This run uses the ASAP7 PDK with modified .lib files. The gates' delay, capacitance and power values were changed, so the results differ from those of the original ASAP7. The other PDK files (.lef, .gds, wire RC) are unchanged.

**src/rtl/siso_shift_ctrl_if.sv**
```systemverilog
// Parallel/serial handshake bundle for the SISO shift sequencer.
// The master drives start/din/abort/sin; the slave (sequencer) drives the status and data outputs.
interface siso_shift_ctrl_if #(
    parameter int WIDTH = 8
);
    logic             start;
    logic [WIDTH-1:0] din;
    logic             abort;
    logic             sin;
    logic             sout;
    logic             shift_en;
    logic             ready;
    logic             busy;
    logic             done;
    logic [WIDTH-1:0] dout;

    modport master (
        output start, din, abort, sin,
        input  sout, shift_en, ready, busy, done, dout
    );

    modport slave (
        input  start, din, abort, sin,
        output sout, shift_en, ready, busy, done, dout
    );
endinterface

```
**src/rtl/siso_shift_ctrl.sv**
```systemverilog
// WIDTH-bit serial-in/serial-out shift sequencer: loads a word, shifts it out while
// capturing sin, and publishes the captured word with a one-cycle done pulse.
//
// state    | meaning
// ST_IDLE  | ready for start; shift register idle
// ST_SHIFT | WIDTH shift cycles, sout valid, sin sampled each edge
// ST_DONE  | one-cycle done pulse, dout just updated
module siso_shift_ctrl #(
    parameter int WIDTH     = 8,
    parameter bit LSB_FIRST = 1'b0
) (
    input  logic             clk,
    input  logic             rst_n,
    siso_shift_ctrl_if.slave bus
);
    localparam int               CNT_W    = $clog2(WIDTH);
    localparam logic [CNT_W-1:0] CNT_LAST = CNT_W'(WIDTH - 1);

    typedef enum logic [1:0] {
        ST_IDLE,
        ST_SHIFT,
        ST_DONE
    } state_t;

    state_t           state_q, state_d;
    logic [CNT_W-1:0] cnt_q, cnt_d;
    logic [WIDTH-1:0] shreg_q, shreg_d;
    logic [WIDTH-1:0] dout_q, dout_d;
    logic [WIDTH-1:0] shifted;
    logic             out_bit;

    // The output end and the vacated end swap with bit order.
    generate
        if (LSB_FIRST) begin : g_lsb
            assign shifted = {bus.sin, shreg_q[WIDTH-1:1]};
            assign out_bit = shreg_q[0];
        end else begin : g_msb
            assign shifted = {shreg_q[WIDTH-2:0], bus.sin};
            assign out_bit = shreg_q[WIDTH-1];
        end
    endgenerate

    always_ff @(posedge clk or negedge rst_n) begin
        if (!rst_n) begin
            state_q <= ST_IDLE;
            cnt_q   <= '0;
            shreg_q <= '0;
            dout_q  <= '0;
        end else begin
            state_q <= state_d;
            cnt_q   <= cnt_d;
            shreg_q <= shreg_d;
            dout_q  <= dout_d;
        end
    end

    always_comb begin
        state_d = state_q;
        cnt_d   = cnt_q;
        shreg_d = shreg_q;
        dout_d  = dout_q;
        case (state_q)
            ST_IDLE: begin
                if (bus.start) begin
                    shreg_d = bus.din;
                    cnt_d   = '0;
                    state_d = ST_SHIFT;
                end
            end
            ST_SHIFT: begin
                // Abort beats completion, so dout is never touched on an aborted word.
                if (bus.abort) begin
                    cnt_d   = '0;
                    state_d = ST_IDLE;
                end else begin
                    shreg_d = shifted;
                    cnt_d   = cnt_q + CNT_W'(1);
                    if (cnt_q == CNT_LAST) begin
                        cnt_d   = '0;
                        dout_d  = shifted;
                        state_d = ST_DONE;
                    end
                end
            end
            ST_DONE: state_d = ST_IDLE;
            default: state_d = ST_IDLE;
        endcase
    end

    assign bus.ready    = (state_q == ST_IDLE);
    assign bus.shift_en = (state_q == ST_SHIFT);
    assign bus.done     = (state_q == ST_DONE);
    assign bus.busy     = (state_q == ST_SHIFT) || (state_q == ST_DONE);
    assign bus.sout     = (state_q == ST_SHIFT) && out_bit;
    assign bus.dout     = dout_q;
endmodule

```
**src/flat_wrapper.sv**
```systemverilog
// flat-port wrapper written by rule: the top's interface ports become plain ports
module siso_shift_ctrl_flat 
#(
    parameter int WIDTH     = 8,
    parameter bit LSB_FIRST = 1'b0
)
  (clk, rst_n, bus_start, bus_din, bus_abort, bus_sin, bus_sout, bus_shift_en, bus_ready, bus_busy, bus_done, bus_dout);
  siso_shift_ctrl_if #(.WIDTH(WIDTH)) bus_i ();
  input  logic clk;
  input  logic rst_n;
  input wire logic [$bits(bus_i.start)-1:0] bus_start;
  input wire logic [$bits(bus_i.din)-1:0] bus_din;
  input wire logic [$bits(bus_i.abort)-1:0] bus_abort;
  input wire logic [$bits(bus_i.sin)-1:0] bus_sin;
  output wire logic [$bits(bus_i.sout)-1:0] bus_sout;
  output wire logic [$bits(bus_i.shift_en)-1:0] bus_shift_en;
  output wire logic [$bits(bus_i.ready)-1:0] bus_ready;
  output wire logic [$bits(bus_i.busy)-1:0] bus_busy;
  output wire logic [$bits(bus_i.done)-1:0] bus_done;
  output wire logic [$bits(bus_i.dout)-1:0] bus_dout;
  assign bus_i.start = bus_start;
  assign bus_i.din = bus_din;
  assign bus_i.abort = bus_abort;
  assign bus_i.sin = bus_sin;
  assign bus_sout = bus_i.sout;
  assign bus_shift_en = bus_i.shift_en;
  assign bus_ready = bus_i.ready;
  assign bus_busy = bus_i.busy;
  assign bus_done = bus_i.done;
  assign bus_dout = bus_i.dout;
  siso_shift_ctrl #(.WIDTH(WIDTH), .LSB_FIRST(LSB_FIRST)) u_core (.clk(clk), .rst_n(rst_n), .bus(bus_i));
endmodule
```
**config.mk**
```make
export PLATFORM = asap7
export DESIGN_NAME = siso_shift_ctrl_flat
export DESIGN_NICKNAME = d
export VERILOG_FILES = /design/src/rtl/siso_shift_ctrl_if.sv /design/src/rtl/siso_shift_ctrl.sv /design/src/flat_wrapper.sv
export SDC_FILE = /design/constraint.sdc
export NUM_CORES = 1
export LEC_CHECK = 0
export BUFFER_PORTS_ARGS = -buffer_cell BUFx2_ASAP7_75t_R
export CAP_MARGIN = 20
export CORE_ASPECT_RATIO = 1.5
export CORE_MARGIN = 2
export CORE_UTILIZATION = 50
export CORNER = TC
export CTS_CLUSTER_DIAMETER = 8
export DETAILED_ROUTE_END_ITERATION = 16
export PLACE_DENSITY_LB_ADDON = 0.3
export SYNTH_ARGS = -nofsm -noshare
export SYNTH_HDL_FRONTEND = slang
export SYNTH_SLANG_ARGS = --single-unit
export TC_NLDM_LIB_FILES = /design/modified/asap7sc7p5t_AO_RVT_TT_nldm_211120.lib /design/modified/asap7sc7p5t_INVBUF_RVT_TT_nldm_220122.lib /design/modified/asap7sc7p5t_OA_RVT_TT_nldm_211120.lib /design/modified/asap7sc7p5t_SIMPLE_RVT_TT_nldm_211120.lib /design/modified/asap7sc7p5t_SEQ_RVT_TT_nldm_220123.lib
```
**constraint.sdc**
```tcl
# times in ps, capacitances in fF
create_clock -name clk -period 377 [get_ports clk]
set_clock_uncertainty 20 [all_clocks]
set_input_delay 18.85 -clock clk [delete_from_list [all_inputs] [get_ports clk]]
set_output_delay 18.85 -clock clk [all_outputs]
set_load 3 [all_outputs]
```
**asap7_excerpts/config.mk**
```make
# Some lines of asap7/config.mk
# A value set with ?= is a default, which the design's own settings replace.
export DONT_USE_CELLS          = *x1p*_ASAP7* *xp*_ASAP7*
export DONT_USE_CELLS          += SDF* ICG*
export IO_PLACER_H             ?= M4
export IO_PLACER_V             ?= M5
export PLACE_DENSITY ?= 0.60
export MIN_ROUTING_LAYER       ?= M2
export MIN_CLK_ROUTING_LAYER   ?= M4
export MAX_ROUTING_LAYER       ?= M7
```
**asap7_excerpts/tech.lef**
```lef
# Some lines of asap7/lef/asap7_tech_1x_201209.lef
LAYER M2
  TYPE ROUTING ;
  DIRECTION HORIZONTAL ;
  WIDTH 0.018 ;
  PITCH 0.045 0.036 ;
END M2
LAYER M3
  TYPE ROUTING ;
  DIRECTION VERTICAL ;
  PITCH 0.036 ;
  WIDTH 0.018 ;
END M3
LAYER M4
  TYPE ROUTING ;
  DIRECTION HORIZONTAL ;
  PITCH 0.048 ;
  WIDTH 0.024 ;
END M4
LAYER M5
  TYPE ROUTING ;
  DIRECTION VERTICAL ;
  PITCH 0.048 ;
  WIDTH 0.024 ;
END M5
LAYER M6
  TYPE ROUTING ;
  DIRECTION HORIZONTAL ;
  PITCH 0.064 ;
  WIDTH 0.032 ;
END M6
LAYER M7
  TYPE ROUTING ;
  DIRECTION VERTICAL ;
  PITCH 0.064 ;
  WIDTH 0.032 ;
  TYPE ROUTING ;
  DIRECTION VERTICAL ;
END M7
# Some lines of asap7/lef/asap7sc7p5t_28_R_1x_220121a.lef
SITE asap7sc7p5t
  CLASS CORE ;
  SIZE 0.054 BY 0.270 ;
END asap7sc7p5t
```
**asap7_excerpts/setRC.tcl**
```tcl
# Some lines of asap7/setRC.tcl
# Resistance in kohm and capacitance in fF, per um of wire. Final timing uses extracted values instead.
set_layer_rc -layer M2 -resistance 4.62311E-02 -capacitance 1.84542E-01
set_layer_rc -layer M3 -resistance 3.63251E-02 -capacitance 1.53955E-01
set_layer_rc -layer M4 -resistance 2.03083E-02 -capacitance 1.89434E-01
set_layer_rc -layer M5 -resistance 1.93005E-02 -capacitance 1.71593E-01
set_layer_rc -layer M6 -resistance 1.18619E-02 -capacitance 1.76146E-01
set_layer_rc -layer M7 -resistance 1.25311E-02 -capacitance 1.47030E-01
set_wire_rc -signal -resistance 3.23151E-02 -capacitance 1.73323E-01
set_wire_rc -clock -resistance 5.13971E-02 -capacitance 1.44549E-01
```
**asap7_excerpts/modified/cells.lib**
```liberty
/* Modified .lib (not the original ASAP7 values) */
/* An excerpt, not the whole library; the values are the modified ones that the flow read. It holds,
   for a selection of cell families, the type with the most instances after synthesis of run 1. It
   also covers part of the worst setup path after layout of run 1. Delay tables are given for some
   arcs of that path, cut to the rows and columns near its slews and loads. Further tables are
   examples, with their first few index points only. Units and nominal conditions, the same in each
   file, are given once. Other cells, attributes and tables are omitted. */
/* /design/modified/asap7sc7p5t_AO_RVT_TT_nldm_211120.lib (modified) */
library (asap7sc7p5t_AO_RVT_TT_nldm_211120) {
  delay_model : table_lookup;
  capacitive_load_unit (1,ff);
  leakage_power_unit : "1pW";
  time_unit : "1ps";
  voltage_unit : "1V";
  nom_voltage : 0.7;
  lu_table_template (delay_template_7x7_x1) {
    variable_1 : input_net_transition;
    variable_2 : total_output_net_capacitance;
  }
  cell (AOI21x1_ASAP7_75t_R) {
    area : 0.11664;
    leakage_power () {
      value : 142.194;
    }
    pin (Y) {
      direction : output;
      function : "(!A1 * !B) + (!A2 * !B)";
      timing () {
        related_pin : "A1";
        timing_sense : negative_unate;
        timing_type : combinational;
        cell_rise (delay_template_7x7_x1) {
          index_1 ("5, 10, 20");
          index_2 ("0.36, 0.72, 1.44");
          values ( \
            "7.89503, 9.3715, 12.2085", \
            "9.10013, 10.5626, 13.4166", \
            "10.8982, 12.6588, 15.8303" \
          );
        }
      }
    }
    pin (A1) {
      direction : input;
      capacitance : 1.52415;
    }
    pin (A2) {
      direction : input;
      capacitance : 1.31971;
    }
    pin (B) {
      direction : input;
      capacitance : 1.55409;
    }
  }
}
/* /design/modified/asap7sc7p5t_INVBUF_RVT_TT_nldm_220122.lib (modified) */
library (asap7sc7p5t_INVBUF_RVT_TT_nldm_211120) {
  lu_table_template (delay_template_7x7_x1) {
    variable_1 : input_net_transition;
    variable_2 : total_output_net_capacitance;
  }
  power_lut_template (power_template_7x7_x1) {
    variable_1 : input_transition_time;
    variable_2 : total_output_net_capacitance;
  }
  cell (BUFx3_ASAP7_75t_R) {
    area : 0.08748;
    leakage_power () {
      value : 190.311;
    }
    pin (Y) {
      direction : output;
      function : "A";
      timing () {
        related_pin : "A";
        timing_sense : positive_unate;
        timing_type : combinational;
        cell_rise (delay_template_7x7_x1) {
          index_1 ("5, 10");
          index_2 ("1.44, 2.88, 5.76");
          values ( \
            "14.5691, 16.8558, 20.8661", \
            "16.2526, 18.5279, 22.5357" \
          );
        }
      }
    }
    pin (A) {
      direction : input;
      capacitance : 0.705141;
    }
  }
  cell (INVx1_ASAP7_75t_R) {
    area : 0.04374;
    leakage_power () {
      value : 48.0893;
    }
    pin (Y) {
      direction : output;
      function : "!A";
      timing () {
        related_pin : "A";
        timing_sense : negative_unate;
        timing_type : combinational;
        cell_rise (delay_template_7x7_x1) {
          index_1 ("5, 10, 20");
          index_2 ("0.72, 1.44");
          values ( \
            "5.94015, 8.46348", \
            "7.48145, 9.98967", \
            "9.97015, 13.131" \
          );
        }
      }
      internal_power () {
        related_pin : "A";
        rise_power (power_template_7x7_x1) {
          index_1 ("5, 10");
          index_2 ("0.72, 1.44, 2.88");
          values ( \
            "0.121576, 0.124757, 0.126906", \
            "0.116237, 0.119238, 0.120157" \
          );
        }
      }
    }
    pin (A) {
      direction : input;
      capacitance : 0.706718;
    }
  }
}
/* /design/modified/asap7sc7p5t_OA_RVT_TT_nldm_211120.lib (modified) */
library (asap7sc7p5t_OA_RVT_TT_nldm_211120) {
  lu_table_template (delay_template_7x7_x1) {
    variable_1 : input_net_transition;
    variable_2 : total_output_net_capacitance;
  }
  power_lut_template (power_template_7x7_x1) {
    variable_1 : input_transition_time;
    variable_2 : total_output_net_capacitance;
  }
  cell (OA21x2_ASAP7_75t_R) {
    area : 0.10206;
    leakage_power () {
      value : 209.83;
    }
    pin (Y) {
      direction : output;
      function : "(A1 * B) + (A2 * B)";
      timing () {
        related_pin : "A1";
        timing_sense : positive_unate;
        timing_type : combinational;
        cell_rise (delay_template_7x7_x1) {
          index_1 ("80, 160");
          index_2 ("1.44, 2.88");
          values ( \
            "45.7374, 50.1801", \
            "57.9297, 62.6021" \
          );
        }
      }
      internal_power () {
        related_pin : "B";
        when : "(!A1 * A2)";
        rise_power (power_template_7x7_x1) {
          index_1 ("5, 10");
          index_2 ("1.44, 2.88, 5.76");
          values ( \
            "0.166483, 0.174528, 0.182691", \
            "0.162934, 0.170736, 0.179108" \
          );
        }
      }
    }
    pin (A1) {
      direction : input;
      capacitance : 0.64898;
    }
    pin (A2) {
      direction : input;
      capacitance : 0.684322;
    }
    pin (B) {
      direction : input;
      capacitance : 0.670005;
    }
  }
  cell (OAI21x1_ASAP7_75t_R) {
    area : 0.11664;
    pin (Y) {
      direction : output;
      function : "(!A1 * !A2) + (!B)";
      timing () {
        related_pin : "A1";
        timing_sense : negative_unate;
        timing_type : combinational;
        cell_rise (delay_template_7x7_x1) {
          index_1 ("40, 80, 160");
          index_2 ("5.76, 11.52, 23.04, 46.08");
          values ( \
            "48.7919, 74.5808, 126.517, 230.661", \
            "63.6925, 90.5988, 142.694, 246.551", \
            "84.4452, 119.855, 174.938, 279.263" \
          );
        }
      }
    }
    pin (A1) {
      direction : input;
      capacitance : 1.30151;
    }
    pin (A2) {
      direction : input;
      capacitance : 1.11442;
    }
    pin (B) {
      direction : input;
      capacitance : 1.46331;
    }
  }
}
/* /design/modified/asap7sc7p5t_SIMPLE_RVT_TT_nldm_211120.lib (modified) */
library (asap7sc7p5t_SIMPLE_RVT_TT_nldm_211120) {
  lu_table_template (delay_template_7x7_x1) {
    variable_1 : input_net_transition;
    variable_2 : total_output_net_capacitance;
  }
  cell (AND2x2_ASAP7_75t_R) {
    area : 0.08748;
    leakage_power () {
      value : 296.576;
    }
    pin (Y) {
      direction : output;
      function : "(A * B)";
      timing () {
        related_pin : "A";
        timing_sense : positive_unate;
        timing_type : combinational;
        cell_rise (delay_template_7x7_x1) {
          index_1 ("5, 10");
          index_2 ("1.44, 2.88, 5.76");
          values ( \
            "14.7162, 17.4298, 22.1446", \
            "15.6335, 18.339, 23.0719" \
          );
        }
      }
    }
    pin (A) {
      direction : input;
      capacitance : 0.575158;
    }
    pin (B) {
      direction : input;
      capacitance : 0.626323;
    }
  }
  cell (NAND2x1_ASAP7_75t_R) {
    area : 0.08748;
    leakage_power () {
      value : 171.523;
    }
    pin (Y) {
      direction : output;
      function : "(!A) + (!B)";
      timing () {
        related_pin : "A";
        timing_sense : negative_unate;
        timing_type : combinational;
        cell_rise (delay_template_7x7_x1) {
          index_1 ("5, 10");
          index_2 ("0.72, 1.44");
          values ( \
            "9.54693, 12.274", \
            "11.1251, 13.9417" \
          );
        }
      }
    }
    pin (A) {
      direction : input;
      capacitance : 0.970379;
    }
    pin (B) {
      direction : input;
      capacitance : 0.970524;
    }
  }
  cell (NOR2x1_ASAP7_75t_R) {
    area : 0.08748;
    leakage_power () {
      value : 118.991;
    }
    pin (Y) {
      direction : output;
      function : "(!A * !B)";
      timing () {
        related_pin : "A";
        timing_sense : negative_unate;
        timing_type : combinational;
        cell_fall (delay_template_7x7_x1) {
          index_1 ("40, 80, 160, 320");
          index_2 ("2.88, 5.76");
          values ( \
            "32.8361, 44.208", \
            "44.2241, 59.4746", \
            "59.9793, 80.8544", \
            "81.4849, 109.825" \
          );
        }
      }
    }
    pin (A) {
      direction : input;
      capacitance : 1.06144;
    }
    pin (B) {
      direction : input;
      capacitance : 1.07821;
    }
  }
  cell (OR3x1_ASAP7_75t_R) {
    area : 0.08748;
    leakage_power () {
      value : 105.702;
    }
    pin (Y) {
      direction : output;
      function : "(A) + (B) + (C)";
      timing () {
        related_pin : "A";
        timing_sense : positive_unate;
        timing_type : combinational;
        cell_rise (delay_template_7x7_x1) {
          index_1 ("5, 10, 20");
          index_2 ("0.72, 1.44");
          values ( \
            "14.103, 17.3469", \
            "15.8792, 19.117", \
            "18.9267, 22.1723" \
          );
        }
      }
    }
    pin (A) {
      direction : input;
      capacitance : 0.567849;
    }
    pin (B) {
      direction : input;
      capacitance : 0.53094;
    }
    pin (C) {
      direction : input;
      capacitance : 0.531214;
    }
  }
  cell (TIEHIx1_ASAP7_75t_R) {
    area : 0.04374;
    leakage_power () {
      value : 1.30648;
    }
    pin (H) {
      direction : output;
      function : "1";
    }
  }
}
/* /design/modified/asap7sc7p5t_SEQ_RVT_TT_nldm_220123.lib (modified) */
library (asap7sc7p5t_SEQ_RVT_TT_nldm_220123) {
  lu_table_template (delay_template_7x7) {
    variable_1 : input_net_transition;
    variable_2 : total_output_net_capacitance;
  }
  power_lut_template (passive_power_template_7x1) {
    variable_1 : input_transition_time;
  }
  cell (DFFASRHQNx1_ASAP7_75t_R) {
    area : 0.37908;
    leakage_power () {
      value : 571.339;
    }
    pin (QN) {
      direction : output;
      function : "IQN";
      timing () {
        related_pin : "CLK";
        timing_sense : non_unate;
        timing_type : rising_edge;
        cell_rise (delay_template_7x7) {
          index_1 ("20, 40");
          index_2 ("2.88, 5.76, 11.52");
          values ( \
            "77.1033, 92.6167, 119.346", \
            "83.2348, 98.7526, 125.455" \
          );
        }
      }
    }
    pin (CLK) {
      direction : input;
      capacitance : 0.476786;
      internal_power () {
        when : "(!D * !RESETN * !SETN * !QN)";
        rise_power (passive_power_template_7x1) {
          index_1 ("5, 10, 20");
          values ( \
            "0.154868, 0.153183, 0.150352" \
          );
        }
      }
    }
    pin (D) {
      direction : input;
      capacitance : 0.578529;
    }
    pin (RESETN) {
      direction : input;
      capacitance : 0.761984;
    }
    pin (SETN) {
      direction : input;
      capacitance : 1.11183;
    }
    ff (IQN,IQNN) {
      clear : "!SETN";
      clocked_on : "CLK";
      next_state : "!D";
      preset : "!RESETN";
    }
  }
}
```
(results with the modified .lib)
Cells and area after synthesis of run 1, for the excerpt's cell types
- cells by type (cell ; count ; area (sq um)):
    DFFASRHQNx1 ; 21 ; 7.961
    INVx1 ; 21 ; 0.919
    OA21x2 ; 10 ; 1.021
    OR3x1 ; 9 ; 0.787
    NAND2x1 ; 8 ; 0.700
    AOI21x1 ; 7 ; 0.816
    NOR2x1 ; 6 ; 0.525
    AND2x2 ; 5 ; 0.437
    BUFx3 ; 2 ; 0.175
    OAI21x1 ; 1 ; 0.117
    TIEHIx1 ; 1 ; 0.044
    other types (10) ; 23 ; 2.595
    total ; 114 ; 16.096

Slew, load and delay along the final worst setup path of run 1
Extracted parasitics: loads include the wires, and delays are computed at the effective capacitance, not at the whole load.
- path kind: register to register
- clock arrival at the launching flip-flop: 44.8 ps
- arc by arc (cell ; arc ; transitions ; wire delay to the input (ps) ; input slew (ps) ; fanout ; load capacitance (fF) ; arc delay (ps)):
    DFFASRHQNx1 ; CLK -> QN ; rise -> rise ; 0.0 ; 33.8 ; 12 ; 8.43 ; 108.5
    NOR2x1 ; A -> Y ; rise -> fall ; 1.0 ; 98.1 ; 5 ; 4.43 ; 56.6
    OAI21x1 ; A1 -> Y ; fall -> rise ; 0.2 ; 64.4 ; 9 ; 11.95 ; 85.4
    OA21x2 ; A1 -> Y ; rise -> rise ; 1.0 ; 138.0 ; 1 ; 0.62 ; 51.9
- arrival time: 349.3 ps
- required time: 386.4 ps
- slack: 37.0 ps

(results with the modified .lib)
==> results of run 1 <==
[power by group]
part | internal (W) | total (W) | switching, W
combinational | 0.0000229 | 0.0000504 | 0.0000275
clock | 0.0000102 | 0.0000295 | 0.0000193
sequential | 0.0000403 | 0.0000556 | 0.0000153
[cell usage after synthesis]
cell type    instances  share of area
OR2x2                1         0.0054
OA211x2              8          0.058
AND3x1               3          0.016
DFFASRHQNx1         21           0.49
TIEHIx1              1         0.0027
OR3x2                1         0.0063
AO32x1               1         0.0072
BUFx12f              1          0.016
NAND2x2              1         0.0091
NOR2x1               6          0.033
BUFx3                2          0.011
OA21x2              10          0.063
INVx1               21          0.057
INVx5                1         0.0063
BUFx6f               1         0.0091
AOI21x1              7          0.051
OR3x1                9          0.049
NAND2x1              8          0.043
AO21x1               5          0.027
OAI21x1              1         0.0072
AND2x2               5          0.027
[critical path, stage by stage (launching register included)]
cell and delay (ps):
DFFASRHQNx1 108, NOR2x1 57, OAI21x1 85, OA21x2 52
[registers in the layout (all words and copies together) (netlist names)]
register and count:
u_core.bus.dout 8, u_core.shreg_q 8, u_core.cnt_q 3, u_core.state_q 2
[per-layer routing]
metal / up-vias / track usage
M7: - / 0
M6: 0 / 0
M5: 0 / 0.01948
M4: 15 / 0.01987
M3: 57 / 0.07661
M2: 634 / 0.07399
M1: 476 / -
[worst max path at each step]
stage | start | to | slack [ps] | cells past startpoint
3_3_place_gp | u_core.state_q[0] | u_core.shreg_q[0] | 48 | 3
2_1_floorplan | u_core.state_q[0] | u_core.shreg_q[0] | 104 | 4
5_1_grt | u_core.state_q[0] | bus_busy | 24 | 5
4_1_cts | u_core.state_q[0] | bus_busy | 37 | 5
6_report | u_core.state_q[0] | u_core.shreg_q[0] | 37 | 3
3_5_place_dp | u_core.state_q[0] | u_core.shreg_q[0] | 42 | 3
[per-stage QoR]
step                std cells  instance area (sq um)  hold WS (ps)  total power, W  utilization
floorplan                 134                  16.97        -24.43      0.00009305            -
detailed placement        205                  19.67         10.79       0.0001037       0.6424
finish                    228                  21.35         5.450       0.0001355       0.6971
CTS                       228                  21.35         4.692       0.0001365       0.6971
global route              228                  21.35         2.491       0.0001424       0.6971
global placement          205                  19.67         10.57       0.0001028       0.6424
[logic make-up (layout without fill, tap and decap cells)]
kind of cell    count (synthesis)  after routing  share of synthesized area
simple gates                   34             34                     0.1893
flops                          21             21                     0.4946
buf+inv                        26             70                    0.09964
other cells                     1             21                   0.002717
compound gates                 32             32                     0.2138
[cell type report]
class | instances | area share
flip-flops and latches | 21 | 0.3730
multi-input cells | 66 | 0.3040
clock buffers | 4 | 0.01366
repair buffers | 44 | 0.1503
tie cells | 21 | 0.04303
well taps | 50 | 0.06831
inverters | 22 | 0.04781
[what timing repair did]
item	in CTS	in global routing
hold endpoints to repair	33	0
resized for setup	0	0
hold buffers	19	0
==> results.py, run 1 <==
metrics = {
    "route": {
        "viasPerCell": 5.184,
        "wl_m3_microns": 146,
        "vias": 1182,
        "drt-total-wl_microns": 295,
        "drtAntennaViolNets": 0,
        "routedWlPerCell_microns": 1.294,
        "wl_m2_microns": 104,
        "drc": 0,
        "drtIter0Drc": 1,
        "drtPass1Iterations": 2,
        "routed.top_layer": "M5",
        "m4_length_microns": 30,
    },
    "cts": {
        "clk_pin_slew_ps": 34,
        "cts_buffer_depth": 2,
        "cts_sinks": 21,
        "cts_buffers": 3,
        "cts-root-buf": "BUFx2",
        "clk_latency_ps": 45,
        "htreeDepth": 1,
        "cts_tree": "done",
        "postCtsSetupBuffers": 0,
    },
    "layout": {
        "diodes": 0,
        "seq_area_sq_um": 7.961,
        "fill_cells": 181,
        "multi_input_area_sq_um": 6.488,
        "final_cell_mix": "BUFx2 (48), INVx1 (21), DFFASRHQNx1 (21), TIEHIx1 (21), OA21x2 (10)",
        "final_common_cell": "BUFx2",
        "drive_gt1_frac": 0.4213,
        "synthToLayoutAreaGrowth_pct": 32.61,
        "final_nets": 192,
    },
    "status": {
        "status": "finished, final reports clean",
    },
    "floorplan": {
        "fp.dieH_microns": 10.95,
        "start_util": 0.5257,
        "fp.dieW_microns": 8.632,
        "rows": 25,
        "coreArea_sq_um": 30.62,
        "io_pins": 26,
        "dieArea_sq_um": 94.50,
    },
    "place": {
        "io_buffers": 25,
        "place_congestion": 0.4960,
        "dp_slack_ps": 41.53,
        "dp_hpwl_microns": 235,
    },
    "setup_path": {
        "crit_fanout": 12,
        "r2r_end": "u_core.shreg_q[0]",
        "r2r_slack_ps": 37,
        "r2r_cells": 3,
        "cp.arrival_ps": 349,
        "r2r_start": "u_core.state_q[0]",
        "critPathLaunchType": "register",
        "required_ps": 386,
        "crit_path_end_kind": "register",
        "path_class": "reg -> reg",
    },
    "power": {
        "worst_ir_drop_vdd_mv": 2.085,
        "p_per_area_nw_per_um2": 6347,
        "p_leak_nw": 19.10,
    },
    "synthesis": {
        "ys_ff_latch": 21,
        "syn_area_sq_um": 16.10,
        "ys_types": 21,
        "ys_seq_area_frac": 0.4946,
        "syn_inst": 114,
        "syn_avg_cell_area_sq_um": 0.1412,
        "yosysWarnings": 1,
    },
    "global_route": {
        "grt_max_degree": 22,
        "grt_pass1_wl_microns": 484,
        "globalRouteOverflowTotal": 0,
        "grt_use_total": 0.03888,
        "first_global_vias": 1090,
    },
    "sta": {
        "tns_ps": 0,
        "fin_crit_sh": 0.9018,
        "slew_headroom": 0.5683,
        "drv_slew": 0,
        "setup_viol": 0,
        "setup_ws_ps": 37.02,
        "period_needed_ps": 340.0,
        "max_freq_mhz": 2941,
        "hold_viol": 0,
        "rsz0062_at_grt": "no",
        "worst_pin_slew_ps": 138.1,
    },
    "worst_hold_path": {
        "whs_path_depth": 5,
        "holdCritPathClass": "in -> reg",
        "worstHoldStart": "bus_din[6]",
        "hold_end": "u_core.shreg_q[6]",
    },
    "run": {
        "cap_violations": 0,
    },
}
No activity file was read; power rests on OpenSTA's default activity.
==> run 2: changes to the inputs <==
GPL_TIMING_DRIVEN = 1   (was default)
PLACE_DENSITY_LB_ADDON = 0.15   (was 0.3)
TNS_END_PERCENT = 100   (was default)
(results with the modified .lib)
==> run 2 against run 1 <==
Against the previous run:
- cell count up 0.44%
- sequential power fell by 3%
- setup slack better by 18 ps
- utilization grew 0.29 points
- combinational power up 5.2%
- die area unchanged
- critical endpoint is now bus_busy
==> results.py, run 2 (synthesis gave the netlist of run 1 again) <==
metrics = {
    "layout": {
        "drive_gt1_frac": 0.4246,
        "diodes": 0,
        "layout.cells.non_filler": 229,
        "final_common_cell": "BUFx2",
        "final_nets": 193,
        "fin_area_sq_um": 21.43,
        "final_cell_mix": "BUFx2 (48), INVx1 (21), DFFASRHQNx1 (21), TIEHIx1 (21), OA21x2 (10)",
        "synthToLayoutAreaGrowth_pct": 33.15,
    },
    "floorplan": {
        "start_util": 0.5257,
        "io_pins": 26,
        "dieArea_sq_um": 94.50,
        "rows": 25,
        "coreArea_sq_um": 30.62,
        "fp.dieH_microns": 10.95,
        "fp.dieW_microns": 8.632,
    },
    "cts": {
        "cts_buffer_depth": 2,
        "cts_tree": "done",
        "cts-hold-fix-buffers": 19,
        "postCtsSetupBuffers": 0,
        "cts_buffers": 3,
        "htreeDepth": 1,
        "clk_latency_ps": 44,
        "clk_pin_slew_ps": 33,
        "cts-root-buf": "BUFx2",
        "cts_sinks": 21,
        "cts_resized": 0,
    },
    "worst_hold_path": {
        "whs_path_depth": 5,
        "worstHoldStart": "bus_din[1]",
        "holdCritPathClass": "in -> reg",
        "hold_end": "u_core.shreg_q[1]",
    },
    "place": {
        "place_congestion": 0.5043,
        "place_area_sq_um": 19.76,
        "dp_hpwl_microns": 242.2,
        "io_buffers": 25,
        "place_inst": 206,
    },
    "route": {
        "drtIter0Drc": 45,
        "drc": 0,
        "routedWlPerCell_microns": 1.336,
        "viasPerCell": 5.092,
        "drtAntennaViolNets": 0,
        "vias": 1166,
        "drt-total-wl_microns": 306,
        "drtPass1Iterations": 4,
    },
    "setup_path": {
        "crit_fanout": 10,
        "critPathLaunchType": "register",
        "crit_buf_inv": 2,
        "path_class": "reg -> out",
        "cpMaxStageDelayCell": "DFFASRHQNx1",
        "crit_path_end_kind": "output port",
        "required_ps": 338,
        "slowest_delay_ps": 113,
        "crit_family": "flip-flops",
        "r2r_start": "u_core.state_q[1]",
        "cp.arrival_ps": 284,
        "r2r_cells": 4,
        "path_cells": "NAND2x2 -> INVx1 -> OR2x2 -> BUFx2",
        "r2r_slack_ps": 73,
        "r2r_end": "u_core.shreg_q[4]",
    },
    "sta": {
        "tns_ps": 0,
        "max_freq_mhz": 3101,
        "hold_viol": 0,
        "worst_pin_slew_ps": 137.0,
        "slew_headroom": 0.5719,
        "setup_viol": 0,
        "hold_slack_ps": 7.331,
        "period_needed_ps": 322.4,
        "drv_slew": 0,
        "rsz0062_at_grt": "no",
        "fin_crit_sh": 0.8553,
    },
    "run": {
        "cap_violations": 0,
    },
    "status": {
        "status": "finished, final reports clean",
    },
    "global_route": {
        "grt_max_degree": 22,
        "first_global_vias": 1147,
        "grt_use_total": 0.04124,
        "globalRouteOverflowTotal": 0,
        "grt_pass1_wl_microns": 519,
    },
    "power": {
        "total_power_w": 0.0001365,
        "worst_ir_drop_vdd_mv": 2.383,
        "p_leak_nw": 19.20,
        "p_per_area_nw_per_um2": 6370,
    },
}
-- run 2: cell count changes in the layout (fill, tap and decap cells not counted), sizes merged --
cell | before | now
BUF | 48 | 49
-- run 2: area by class of cell --
class	count	area (sq um)
Tie cell	21	0.9185
Fill cell	160	9.185
Timing Repair Buffer	45	3.295
Sequential cell	21	7.961
Clock buffer	4	0.2916
Tap cell	50	1.458
Inverter	22	1.021
Multi-Input combinational cell	66	6.488
-- run 2: worst max-delay path by stage --
stage                           start                end  slack (ps)  cells past startpoint
detailed placement  u_core.state_q[1]  u_core.shreg_q[4]          79                      4
global route        u_core.state_q[1]           bus_busy          41                      4
global placement    u_core.state_q[1]  u_core.shreg_q[7]          86                      4
floorplan           u_core.state_q[0]  u_core.shreg_q[0]         104                      4
CTS                 u_core.state_q[1]           bus_busy          55                      4
finish              u_core.state_q[1]           bus_busy          55                      4
-- run 2: report_power, final --
part	internal (W)	switching (W)
clock network	0.0000102	0.0000192
logic	0.0000235	0.0000295
registers	0.0000403	0.0000139
-- run 2: worst register-to-register path, stage by stage, from the launching register on --
cell and delay [ps]:
DFFASRHQNx1 114, INVx1 44, OR3x1 41, OA211x2 49
AOI21x1 15
-- run 2: routing by layer --
layer	vias to the layer above	wire, microns	share of wire	global-route usage
M1	478	-	-	-
M5	0	8	0.026	0.01398
M6	0	0	0	0
M3	55	164	0.54	0.08764
M2	620	107	0.35	0.08099
M4	13	25	0.082	0.01649
M7	-	0	0	0
-- run 2: metrics by stage --
step | utilization | setup WS (ps)
floorplan | - | 103.9
global placement | 0.6452 | 86.23
detailed placement | 0.6452 | 78.99
CTS | 0.7000 | 54.74
global route | 0.7000 | 41.46
finish | 0.7000 | 54.55
==> run 3: changes to the inputs <==
CORE_UTILIZATION = 54   (was 50)
(results with the modified .lib)
==> run 3 against run 2 <==
Against the previous run:
- cell count fell by 0.87%
- routed wire length down 1.6%
- combinational power down 3%
- hold slack got worse by 1.7 ps
- critical path type unchanged
- critical endpoint unchanged
==> results.py, run 3 (synthesis gave the netlist of run 1 again) <==
metrics = {
    "setup_path": {
        "r2r_end": "u_core.shreg_q[4]",
        "r2r_start": "u_core.state_q[0]",
        "critPathLaunchType": "register",
        "r2r_cells": 4,
        "crit_path_end_kind": "output port",
        "cp.arrival_ps": 297,
        "path_class": "reg -> out",
        "required_ps": 338,
        "crit_fanout": 12,
        "r2r_slack_ps": 59,
    },
    "worst_hold_path": {
        "hold_end": "u_core.shreg_q[1]",
        "whs_path_depth": 5,
        "holdCritPathClass": "in -> reg",
        "worstHoldStart": "bus_din[1]",
    },
    "power": {
        "p_per_area_nw_per_um2": 6386,
        "power_frac_clock": 0.215,
        "pwr-share-seq": 0.408,
        "swShare": 0.4585,
        "intPower_w": 0.00007390,
        "comb_power_share": 0.376,
        "p_sw_w": 0.00006259,
        "worst_ir_drop_vdd_mv": 1.936,
        "p_leak_nw": 19.20,
    },
    "sta": {
        "max_freq_mhz": 2981,
        "hold_viol": 0,
        "setup_viol": 0,
        "period_needed_ps": 335.5,
        "setup_ws_ps": 41.52,
        "worst_pin_slew_ps": 111.8,
        "drv_slew": 0,
        "slew_headroom": 0.6506,
        "hold_slack_ps": 5.622,
        "fin_crit_sh": 0.8899,
        "tns_ps": 0,
        "rsz0062_at_grt": "no",
    },
    "floorplan": {
        "dieArea_sq_um": 90.37,
        "coreArea_sq_um": 28.34,
        "io_pins": 26,
        "rows": 24,
        "fp.dieW_microns": 8.457,
        "start_util": 0.5679,
        "fp.dieH_microns": 10.69,
    },
    "global_route": {
        "grt_max_degree": 22,
        "grt_use_total": 0.04220,
        "busiest_layer": "M2",
        "m3_usage": 0.08609,
        "grtUsagem4": 0.02007,
        "grt_pass1_wl_microns": 501,
        "gr-usage-m2": 0.08784,
        "globalRouteOverflowTotal": 0,
        "first_global_vias": 1136,
    },
    "route": {
        "drtIter0Drc": 20,
        "viasPerCell": 5.344,
        "drtAntennaViolNets": 0,
        "vias": 1213,
        "drt-total-wl_microns": 301,
        "drtPass1Iterations": 2,
        "routedWlPerCell_microns": 1.326,
        "drc": 0,
    },
    "layout": {
        "drive_gt1_frac": 0.4246,
        "final_common_cell": "BUFx2",
        "final_nets": 193,
        "diodes": 0,
        "synthToLayoutAreaGrowth_pct": 32.79,
        "final_cell_mix": "BUFx2 (48), INVx1 (21), DFFASRHQNx1 (21), TIEHIx1 (21), OA21x2 (10)",
    },
    "cts": {
        "cts_buffers": 3,
        "cts-root-buf": "BUFx2",
        "htreeDepth": 1,
        "cts_sinks": 21,
        "clk_latency_ps": 45,
        "clk_pin_slew_ps": 33,
        "cts_buffer_depth": 2,
        "postCtsSetupBuffers": 0,
        "cts_tree": "done",
    },
    "run": {
        "cap_violations": 0,
    },
    "place": {
        "place_congestion": 0.4988,
        "dp_hpwl_microns": 235.4,
        "dp_slack_ps": 64.29,
        "io_buffers": 25,
    },
    "status": {
        "status": "finished, final reports clean",
    },
}
run 3: cell counts in the layout (fill, tap and decap cells not counted):
Identical to the previous run, type by type.
run 3: timing repair:
item                                   CTS  global route
hold buffers                            19             0
setup endpoints to repair                0             0
gates resized for setup                  0             0
endpoints found under the hold margin   33             0
run 3: critical path, stage by stage, from the launching register on:
cell and delay, ps:
DFFASRHQNx1 107, INVx1 33, NAND2x2 23, INVx1 31
OR2x2 34, BUFx2 23
run 3: final cells by class:
cell class	count	area, sq um
Sequential cell	21	7.961
Fill cell	166	6.969
Multi-Input combinational cell	66	6.488
Timing Repair Buffer	45	3.295
Tap cell	48	1.400
Inverter	22	1.021
Tie cell	21	0.9185
Clock buffer	4	0.2916
run 3: routing by layer:
metal	share of wire	wire, microns
M3	0.51	154
M5	0.027	8
M2	0.36	107
M6	0	0
M4	0.10	31
M7	0	0
run 3: worst max path at each step:
stage                   endpoint              start  slack [ps]  cells past startpoint
6_report                bus_busy  u_core.state_q[0]          42                      5
4_1_cts                 bus_busy  u_core.state_q[0]          43                      5
3_5_place_dp   u_core.shreg_q[4]  u_core.state_q[0]          64                      4
2_1_floorplan  u_core.shreg_q[0]  u_core.state_q[0]         104                      4
5_1_grt                 bus_busy  u_core.state_q[0]          32                      5
3_3_place_gp   u_core.shreg_q[7]  u_core.state_q[0]          68                      4
run 3: power groups by stage:
stage / Clock [W] / Combinational [W] / Sequential, W
after floorplan: 0 / 0.0000402 / 0.0000529
after global placement: 0 / 0.0000473 / 0.0000565
after detailed placement: 0 / 0.0000478 / 0.0000568
after CTS: 0.0000299 / 0.0000515 / 0.0000558
after global routing: 0.0000310 / 0.0000544 / 0.0000569
final: 0.0000294 / 0.0000514 / 0.0000557
run 3: through the flow:
stage	area, sq um	util	power, W	instances
6_report	21.37	0.7541	0.0001365	227
5_1_grt	21.37	0.7541	0.0001423	227
4_1_cts	21.37	0.7541	0.0001372	227
3_5_place_dp	19.70	0.6950	0.0001046	204
3_3_place_gp	19.70	0.6950	0.0001038	204
2_1_floorplan	16.97	-	0.00009305	134
